===== src/rtl/prog_ctr.sv =====
// Fetch-stage program counter: IDLE/RUN/DONE sequencer with stall, absolute jump and relative branch.
// Optional 16-bit saturating run-cycle counter enabled by defining PRGCTR_CYCLE_CNT_EN.
module prog_ctr #(
    parameter int D  = 12,
    parameter int OW = 8
) (
    input  logic                 Clk,
    input  logic                 Reset,
    input  logic                 Start,
    input  logic                 Halt,
    input  logic                 Stall,
    input  logic                 Jump,
    input  logic [D-1:0]         Target,
    input  logic                 BranchRel,
    input  logic signed [OW-1:0] Offset,
    output logic [D-1:0]         PrgCtr,
    output logic                 Running,
    output logic                 Done
`ifdef PRGCTR_CYCLE_CNT_EN
    ,
    output logic [15:0]          CycleCnt
`endif
);

    typedef enum logic [1:0] {
        IDLE = 2'd0,
        RUN  = 2'd1,
        DONE = 2'd2
    } state_t;

    state_t       state_q;
    state_t       state_d;
    logic [D-1:0] pc_d;

    // Sign-extend the offset to PC width; the add then wraps modulo 2**D in both directions.
    function automatic logic [D-1:0] rel_target(input logic [D-1:0] pc,
                                                input logic signed [OW-1:0] off);
        logic signed [D-1:0] ext;
        ext = off;
        return pc + ext;
    endfunction

    always_ff @(posedge Clk or negedge Reset) begin
        if (!Reset) begin
            state_q <= IDLE;
            PrgCtr  <= '0;
        end else begin
            state_q <= state_d;
            PrgCtr  <= pc_d;
        end
    end

    always_comb begin
        state_d = state_q;
        pc_d    = PrgCtr;
        case (state_q)
            IDLE: begin
                pc_d = '0;
                if (Start) state_d = RUN;
            end
            RUN: begin
                if (Start)          pc_d = '0;
                else if (Halt)      state_d = DONE;
                else if (Stall)     pc_d = PrgCtr;
                else if (Jump)      pc_d = Target;
                else if (BranchRel) pc_d = rel_target(PrgCtr, Offset);
                else                pc_d = PrgCtr + 1'b1;
            end
            DONE: begin
                if (Start) begin
                    state_d = RUN;
                    pc_d    = '0;
                end
            end
            default: begin
                state_d = IDLE;
                pc_d    = '0;
            end
        endcase
    end

    assign Running = (state_q == RUN);
    assign Done    = (state_q == DONE);

`ifdef PRGCTR_CYCLE_CNT_EN
    function automatic logic [15:0] sat_inc(input logic [15:0] v);
        return (v == 16'hFFFF) ? v : v + 16'd1;
    endfunction

    // Counts every RUN cycle, stalled ones included; freezes in IDLE/DONE for readout.
    always_ff @(posedge Clk or negedge Reset) begin
        if (!Reset)                CycleCnt <= '0;
        else if (Start)            CycleCnt <= '0;
        else if (state_q == RUN)   CycleCnt <= sat_inc(CycleCnt);
    end
`endif

endmodule


===== config.mk =====
export PLATFORM = ihp-sg13g2
export DESIGN_NAME = prog_ctr
export DESIGN_NICKNAME = d
export VERILOG_FILES = /design/src/rtl/prog_ctr.sv
export SDC_FILE = /design/constraint.sdc
export NUM_CORES = 1
export LEC_CHECK = 0
export BUFFER_PORTS_ARGS = -buffer_cell sg13g2_buf_4
export CORE_AREA = 18 18 91 94
export DETAILED_ROUTE_END_ITERATION = 10
export DIE_AREA = 0 0 109 112
export PLACE_DENSITY = 0.8
export SLEW_MARGIN = 20
export SYNTH_ARGS = -nofsm -noshare
export SYNTH_HDL_FRONTEND = slang
export SYNTH_SLANG_ARGS = --single-unit

===== constraint.sdc =====
create_clock -name Clk -period 1.4 [get_ports Clk]
set_input_delay 0.07 -clock Clk [delete_from_list [all_inputs] [get_ports Clk]]
set_output_delay 0.07 -clock Clk [all_outputs]
set_load 0.05 [all_outputs]

==> results of run 1 <==
## Yosys cell counts, types with 3 or more instances
cell,number,share of area (%)
inv_1,22,4.6
a221oi_1,5,2.8
nand3b_1,3,1.5
nand2b_1,5,1.8
nor2_1,18,5.1
a22oi_1,12,5.1
nor3_1,8,2.8
nand4_1,8,3.4
mux2_1,4,2.8
dfrbpq_1,14,27
nand2_2,3,1.3
and2_1,8,2.8
buf_2,3,1.1
a21o_1,9,4.4
nand3_1,12,4.2
a21oi_1,18,6.3
nand2_1,22,6.2
o21ai_1,16,5.6
xnor2_1,5,2.8
## what timing repair did
item,4_1_cts,5_1_grt
gates resized for setup,1,4
endpoints found under the setup margin,4,7
pin swaps,5,12
setup buffers,6,1
## layout by cell type (no fill, tap or decap), types with 4 or more instances in the layout
| cell type | count |
|---|---|
| nand4_1 | 8 |
| o21ai_1 | 16 |
| a221oi_1 | 5 |
| dfrbpq_2 | 4 |
| a22oi_1 | 12 |
| nand3_1 | 12 |
| buf_1 | 29 |
| nand2b_1 | 5 |
| mux2_1 | 4 |
| buf_4 | 43 |
| inv_1 | 21 |
| xnor2_1 | 5 |
| and2_1 | 8 |
| a21oi_1 | 16 |
| nand2_1 | 22 |
| dfrbpq_1 | 10 |
| a21o_1 | 9 |
| nor3_1 | 8 |
| nor2_1 | 18 |
## kinds of logic (layout without fill, tap and decap cells)
| family | count (synthesis) | count (layout) |
|---|---|---|
| AOI/OAI and AO/OA | 61 | 61 |
| muxes | 5 | 5 |
| DFF | 14 | 14 |
| and+or+nand+nor | 96 | 96 |
| xor gates and xnor gates | 7 | 7 |
| buffers and inverters | 28 | 97 |
## worst paths after layout
path	end	slack [ns]	depth (start not counted)	startpoint
setup / recovery	PrgCtr[10]	-0.06	9	PrgCtr[3]
hold / removal	state_q[1]	0.05	2	Start
setup reg to reg	PrgCtr[10]	-0.06	9	PrgCtr[3]
hold reg to reg	state_q[0]	0.29	1	state_q[1]
max in group asynchronous	PrgCtr[2]	0.99	2	Reset
min in group asynchronous	PrgCtr[11]	0.10	1	Reset
## final cells by class
cell class / count / area [um^2] / share of cell area [%]
multi-input combinational: 169 / 1700 / 50.3
timing repair buffer: 72 / 818 / 24.2
sequential: 14 / 693 / 20.5
inverter: 22 / 122 / 3.60
clock buffer: 3 / 43.5 / 1.29
## critical path, cell delays in order, from the launching register on
cell	delay, ns
dfrbpq_2	0.22
nand2_2	0.06
a221oi_1	0.24
buf_2	0.16
o21ai_1	0.05
a221oi_1	0.14
o21ai_1	0.14
nand2_2	0.11
mux2_1	0.19
nand4_1	0.04
## power groups by stage
stage          clock, mW  combinational (mW)  sequential (mW)
6_report           0.169               0.232            0.570
5_1_grt            0.183               0.253            0.571
4_1_cts            0.169               0.228            0.570
3_5_place_dp           0               0.225            0.578
3_3_place_gp           0               0.223            0.578
2_1_floorplan          0               0.109            0.594
## layer usage
metal   up-vias  routed length, um  track usage (%)
Metal1      896                  -                -
Metal2      761               3430             19.7
Metal3       49               2750             10.9
Metal4        0                217                0
Metal5        -                  0                0
## sequential cells by signal (all words and copies together) (netlist names)
signal / count
PrgCtr: 12
state_q: 2
==> results.txt, run 1 <==
max-fanout violation count -> 0
CTS sink count -> 14
Final Util -> 64.9%
share of layout cells above drive strength 1 -> 21.4%
Leak -> 134 nW
Initial Utilization -> 49.5%
setup slack at placement -> -0.0383 ns
DR pass1 iterations -> 4
Num CTS Buffers -> 3
post-synthesis compound-gate area fraction -> 24.8%
worst hold slack -> 0.0476 ns
Synth Area per Inst -> 12.2 um^2
setup TNS -> -0.174 ns
die area -> 0.0122 mm^2
final hold vios -> 0
tap cells -> 0
CP Data Arrival Time -> 1.52 ns
Design Power -> 0.971 mW
Yosys warnings -> 1
placed cell areas -> 0.00327 mm^2
H-tree Lvls -> 1
CP Max Fanout -> 6
XOR/XNOR share of the synthesized area -> 3.94%
Clk pwr share -> 17.4%
PD cells -> 288 mW/mm^2
Flop pwr share -> 58.7%
crit path time final -> 1.46 ns
Cells after Synth -> 211
RSZ-0062 raised after global routing -> yes
final setup violation count -> 5
P&R area growth vs syn -> 31.1%
hold_buf cts -> 0
combinational family with the most area after synthesis -> simple AND/OR/NAND/NOR gates
first-pass GRT wire length -> 10.3 mm
ant diodes -> 0
Rows -> 19
clock root buffer -> buf_4
PortBufs -> 40
Vias per Instance -> 6.09
antenna-violating nets left -> 0
CP Capture Type -> register
largest net degree at the start of global routing -> 9
Final Cycle Share -> 104%
ys flop type -> dfrbpq_1
Peak supply drop -> 2.80 mV
switching share of total power -> 23.7%
max_cap viols -> 0
vias in the first global route -> 1652
Yosys reg bits -> 14
Clock Skews -> 0.00108 ns
post-synthesis mux area share -> 3.59%
Psw -> 0.230 mW
filler cell count -> 286
Placed Cells incl. Taps -> 270
post-route worst setup slack -> -0.0598 ns
Non-Filler Instances -> 280
cell area after layout -> 0.00338 mm^2
I/O Pins -> 41
drt total wl -> 6.39 mm
P_int -> 0.741 mW
TritonCTS clock tree -> built
DRC Markers -> 0
Core ar. -> 0.00521 mm^2
Tightest Hold Check Type -> in -> reg
initial DRC count -> 135
worst rel slew slack -> 87.9%
Data required, critical path -> 1.46 ns
nets@finish -> 309
startpoint type of the worst setup path -> register
Worst-Skew Late Latency -> 0.18 ns
HPWL after detailed placement -> 5.14 mm
sequential fraction of the synthesis area -> 26.6%
Final Wtd Congestion -> 0.501
GRT Total Usage -> 7.33%
status -> finished with violations
kind of critical path -> reg -> reg
fmax -> 685 MHz
Longest Clk Path Bufs -> 2
Max Transition Viols Final -> 0
DIE WIDTH -> 109 um
Congestion Overflow GR -> 0
drt wl/cell -> 22.8 um
synth unique cells -> 31
Worst Max-Slew Pin Slew -> 0.302 ns
failing checks -> negative setup slack
initial antenna violation count -> 0
simple-gate portion of the synthesized area -> 33.2%
Post-Syn Area -> 0.00258 mm^2
Syn Nets -> 238
die height -> 112 um
Logic pwr share -> 23.9%
vias after detailed routing -> 1706
Clock Pin Slew Worst Setup and Hold Paths -> 0.05 ns
Power figures use the tool's default switching activity.
==> inputs of run 2 (changes only) <==
==> constraint.sdc (replaced) <==
create_clock -name Clk -period 1.4 [get_ports Clk]
set_input_delay 0.21 -clock Clk [delete_from_list [all_inputs] [get_ports Clk]]
set_output_delay 0.21 -clock Clk [all_outputs]
set_load 0.05 [all_outputs]
==> run 2 against run 1 <==
  * The run still ends with negative setup slack unresolved
  * Sequential power barely moved
  * Utilization is 4.0 points higher
  * Register-to-register slack worse by 0.02 ns
  * Sequential cell count did not move
  * Worst setup slack worse by 0.017 ns
  * Critical path type unchanged
  * Highest routed layer unchanged
  * Global-route usage increased by 0.15 points
  * Fmax decreased by 1.1%
  * Critical path depth up 1
  * Critical endpoint is now PrgCtr[6]
==> results.txt, run 2 (same netlist as run 1, synthesis figures left out) <==
Design Power -> 0.990 mW
max-fanout violation count -> 0
Longest Clk Path Bufs -> 2
final hold vios -> 0
wire length on Metal4 -> 242 um
Logic pwr share -> 24.3%
DIE WIDTH -> 109 um
PD cells -> 276 mW/mm^2
Core ar. -> 0.00521 mm^2
I/O Pins -> 41
GRT Total Usage -> 7.49%
DRC Markers -> 0
largest register by flop count -> PrgCtr
Data required, critical path -> 1.46 ns
DR pass1 iterations -> 4
ant diodes -> 0
Psw -> 0.234 mW
P&R area growth vs syn -> 39.1%
HPWL after detailed placement -> 5.32 mm
clock root buffer -> buf_4
drt total wl -> 6.51 mm
kind of critical path -> reg -> reg
routed wl Metal3 -> 2.79 mm
tap cells -> 0
placed cell areas -> 0.00343 mm^2
Largest register FFs -> 12
Num CTS Buffers -> 3
H-tree Lvls -> 1
wl on Metal2 -> 3.47 mm
initial DRC count -> 115
crit path time final -> 1.48 ns
RSZ-0062 raised after global routing -> yes
Initial Utilization -> 49.5%
Congestion Overflow GR -> 0
CP Data Arrival Time -> 1.54 ns
most frequent cells in the layout -> buf_1 (48), buf_4 (43), inv_1 (22), nand2_1 (22), nor2_1 (17)
drt wl/cell -> 21.5 um
final setup violation count -> 5
largest registers -> PrgCtr x12, state_q x2
R2R depth -> 10
cell area after layout -> 0.00358 mm^2
PortBufs -> 40
initial antenna violation count -> 0
fmax -> 677 MHz
Worst Max-Slew Pin Slew -> 0.267 ns
CP Max Fanout -> 5
vias in the first global route -> 1781
worst hold path stage count -> 2
startpoint type of the worst setup path -> register
CTS sink count -> 14
Worst-Skew Late Latency -> 0.18 ns
die area -> 0.0122 mm^2
failing checks -> negative setup slack
worst rel slew slack -> 89.4%
first-pass GRT wire length -> 10.6 mm
post-route worst setup slack -> -0.0765 ns
Peak supply drop -> 3.99 mV
Max Transition Viols Final -> 0
Clk pwr share -> 18.0%
most common cell after layout, fill and taps aside -> buf_1
nets@finish -> 331
Final Wtd Congestion -> 0.491
Leak -> 120 nW
Tightest Hold Check Type -> in -> reg
Clock Skews -> 0.00837 ns
Flop pwr share -> 57.7%
max_cap viols -> 0
largest net degree at the start of global routing -> 9
switching share of total power -> 23.7%
Clock Pin Slew Worst Setup and Hold Paths -> 0.06 ns
vias after detailed routing -> 1751
CP Capture Type -> register
antenna-violating nets left -> 0
Final Cycle Share -> 105%
TritonCTS clock tree -> built
Vias per Instance -> 5.78
status -> finished with violations
Rows -> 19
die height -> 112 um
P_int -> 0.756 mW
share of layout cells above drive strength 1 -> 22.8%
==> run 2: routing by layer <==
metal	global-route usage, %	share of wire [%]
Metal2	20.0	53
Metal3	11.3	43
Metal4	0	3.7
Metal5	0	0
==> run 2: metrics by stage <==
step	setup TNS (ns)	util (%)	instances	worst slack, ns	hold WS (ns)
6_report	-0.248	68.8	303	-0.0765	0.192
3_5_place_dp	-0.525	66.0	292	-0.154	0.285
2_1_floorplan	-0.171	-	211	-0.0836	0.258
5_1_grt	-1.02	68.8	303	-0.190	0.188
4_1_cts	-0.158	67.3	298	-0.0520	0.189
3_3_place_gp	-0.180	66.0	292	-0.0793	0.273
==> run 2: area by class of cell <==
cell class	count	area (um^2)
Clock buffer	4	50.8
Fill cell	293	1620
Inverter	22	120
Multi-Input combinational cell	169	1730
Sequential cell	14	693
Timing Repair Buffer	94	985
==> run 2: worst paths after layout <==
path | from | to | slack (ns)
worst max-delay path | PrgCtr[3] | PrgCtr[6] | -0.08
worst min-delay path | Start | state_q[1] | 0.19
worst max register to register | PrgCtr[3] | PrgCtr[6] | -0.08
worst min register to register | state_q[1] | state_q[0] | 0.30
max in group asynchronous | Reset | state_q[1] | 0.87
min in group asynchronous | Reset | PrgCtr[7] | 0.24
==> run 2: power by group through the flow <==
| stage | clock network (mW) | logic (mW) | registers, mW |
|---|---|---|---|
| floorplan | 0 | 0.109 | 0.594 |
| global placement | 0 | 0.229 | 0.579 |
| detailed placement | 0 | 0.233 | 0.580 |
| CTS | 0.181 | 0.236 | 0.571 |
| global route | 0.198 | 0.262 | 0.573 |
| finish | 0.178 | 0.240 | 0.572 |
==> run 2: worst max-delay path, cell delays in order (launching register included) <==
cell      delay [ns]
dfrbpq_2        0.22
o21ai_1         0.08
a221oi_1        0.24
buf_2           0.16
buf_2           0.09
nand3_1         0.08
a22oi_1         0.10
o21ai_1         0.12
buf_1           0.10
nor4_2          0.09
nand3b_1        0.10
==> run 2: what timing repair did <==
item | 4_1_cts | 5_1_grt
gates resized for setup | 1 | 8
setup buffers | 2 | 6
endpoints found under the setup margin | 4 | 8
hold buffers | 0 | 0
pin swaps | 4 | 14
==> inputs of run 3 (changes only) <==
==> constraint.sdc (replaced) <==
create_clock -name Clk -period 1.4 [get_ports Clk]
set_input_delay 0.42 -clock Clk [delete_from_list [all_inputs] [get_ports Clk]]
set_output_delay 0.42 -clock Clk [all_outputs]
set_load 0.05 [all_outputs]
==> run 3 against run 2 <==
  * The flow still finishes with violations (negative setup slack)
  * Power up 0.93%
  * First-iteration DRC count is 2.6% higher
  * Final area is 5.6% higher
  * Combinational power up 8%
  * Utilization up 3.9 points
  * Final cell count up 2.3%
  * Hold slack improved by 0.10 ns
  * Register-to-register slack better by 0.02 ns
  * Die area did not move
  * Largest cell class unchanged
==> results.txt, run 3 (same netlist as run 1, synthesis figures left out) <==
status -> finished with violations
failing checks -> negative setup slack
initial DRC count -> 118
PD cells -> 264 mW/mm^2
tap cells -> 0
Final Wtd Congestion -> 0.487
DIE WIDTH -> 109 um
crit path time final -> 1.50 ns
placed cell areas -> 0.00349 mm^2
routed wl Metal3 -> 2.66 mm
final hold vios -> 0
HPWL after detailed placement -> 5.23 mm
initial antenna violation count -> 0
Clock Pin Slew Worst Setup and Hold Paths -> 0.05 ns
CTS sink count -> 14
largest registers -> PrgCtr x12, state_q x2
Worst Max-Slew Pin Slew -> 0.228 ns
drt wl/cell -> 20.3 um
Worst-Skew Late Latency -> 0.18 ns
drt total wl -> 6.28 mm
die area -> 0.0122 mm^2
Hold Crit Start -> state_q[1]
nets@finish -> 338
setup slack at placement -> -0.293 ns
H-tree Lvls -> 1
Max Transition Viols Final -> 0
Largest register FFs -> 12
I/O Pins -> 41
most common cell after layout, fill and taps aside -> buf_1
CP Data Arrival Time -> 1.55 ns
filler cell count -> 277
cell area after layout -> 0.00378 mm^2
Hold Path Sink -> state_q[0]
antenna-violating nets left -> 0
DR pass1 iterations -> 4
register area -> 691 um^2
most frequent cells in the layout -> buf_1 (52), buf_4 (41), nand2_1 (20)
Leak -> 113 nW
Data required, critical path -> 1.45 ns
die height -> 112 um
Worst R2R End -> PrgCtr[7]
PortBufs -> 40
GRT Total Usage -> 7.30%
max_cap viols -> 0
Reg2Reg Setup Slack -> -0.06 ns
Clock Skews -> 0.00688 ns
Core ar. -> 0.00521 mm^2
Longest Clk Path Bufs -> 2
vias in the first global route -> 1822
CP Capture Type -> register
worst hold path stage count -> 1
RSZ-0062 raised after global routing -> yes
R2R depth -> 10
P&R area growth vs syn -> 46.9%
post-route worst setup slack -> -0.0984 ns
max-fanout violation count -> 0
wl on Metal2 -> 3.42 mm
vias after detailed routing -> 1772
Peak supply drop -> 1.44 mV
share of layout cells above drive strength 1 -> 24.8%
clock root buffer -> buf_4
Tightest Hold Check Type -> reg -> reg
startpoint type of the worst setup path -> input pin
Congestion Overflow GR -> 0
Vias per Instance -> 5.72
first-pass GRT wire length -> 10.5 mm
Num CTS Buffers -> 3
CP Max Fanout -> 5
largest net degree at the start of global routing -> 9
Initial Utilization -> 49.5%
Rows -> 19
TritonCTS clock tree -> built
fmax -> 667 MHz
hold_buf cts -> 0
ant diodes -> 0
final setup violation count -> 6
DRC Markers -> 0
Final Cycle Share -> 107%
kind of critical path -> in -> reg
area of the multi-input gates -> 0.00175 mm^2
wire length on Metal4 -> 195 um
worst rel slew slack -> 90.9%
FF-to-FF Start -> PrgCtr[4]
largest register by flop count -> PrgCtr
-- run 3: cell count changes in the layout (fill, tap and decap cells not counted), moves of 2 or more --
cell,delta
inv_4,+2
buf_8,+4
a21oi_2,+2
buf_16,+2
a21oi_1,-2
buf_1,+4
inv_1,-3
nand2_1,-2
buf_4,-2
nand2_2,+2
-- run 3: how the worst max path moves through the flow --
stage / start / to / slack [ns] / cells past startpoint
global placement: Offset[3] / PrgCtr[10] / -0.25 / 10
floorplan: Offset[3] / PrgCtr[10] / -0.15 / 9
global route: Offset[3] / PrgCtr[7] / -0.21 / 11
finish: Offset[4] / PrgCtr[7] / -0.1 / 11
detailed placement: Offset[3] / PrgCtr[10] / -0.29 / 10
CTS: Offset[3] / PrgCtr[7] / -0.09 / 11
-- run 3: layout make-up --
cell class,count,area share [%]
multi-input combinational,169,46.2
timing repair buffer,101,30.7
sequential,14,18.3
inverter,22,3.50
clock buffer,4,1.34
-- run 3: power by group --
part           switching (mW)  internal (mW)
logic                   0.132          0.127
registers              0.0127          0.559
clock network          0.0817         0.0871
total                   0.226          0.773
-- run 3: metrics by stage --
stage / total power [mW] / hold slack [ns] / util (%) / std cells / setup TNS [ns]
3_3_place_gp: 0.813 / 0.270 / 67.1 / 298 / -1.78
6_report: 0.999 / 0.295 / 72.7 / 310 / -0.331
4_1_cts: 0.990 / 0.296 / 70.6 / 308 / -0.325
3_5_place_dp: 0.816 / 0.282 / 67.1 / 298 / -2.14
2_1_floorplan: 0.702 / 0.258 / - / 211 / -0.540
5_1_grt: 1.04 / 0.319 / 72.7 / 310 / -1.16
-- run 3: worst max-delay path: stages --
cell	delay [ns]
buf_4	0.07
inv_2	0.03
a221oi_1	0.21
buf_2	0.15
o21ai_1	0.06
a221oi_1	0.14
o21ai_1	0.12
nand2_2	0.08
buf_1	0.09
xnor2_1	0.07
o21ai_1	0.10
-- run 3: repair_timing --
action,CTS,global route
setup buffers,6,2
endpoints found under the setup margin,8,8
resized for setup,12,16
pin swaps,17,12
-- run 3: metal layers --
layer   part of all wire [%]  GRT usage (%)
Metal4                   3.1          0.323
Metal3                    42           11.3
Metal2                    55           18.7
Metal5                     0              0
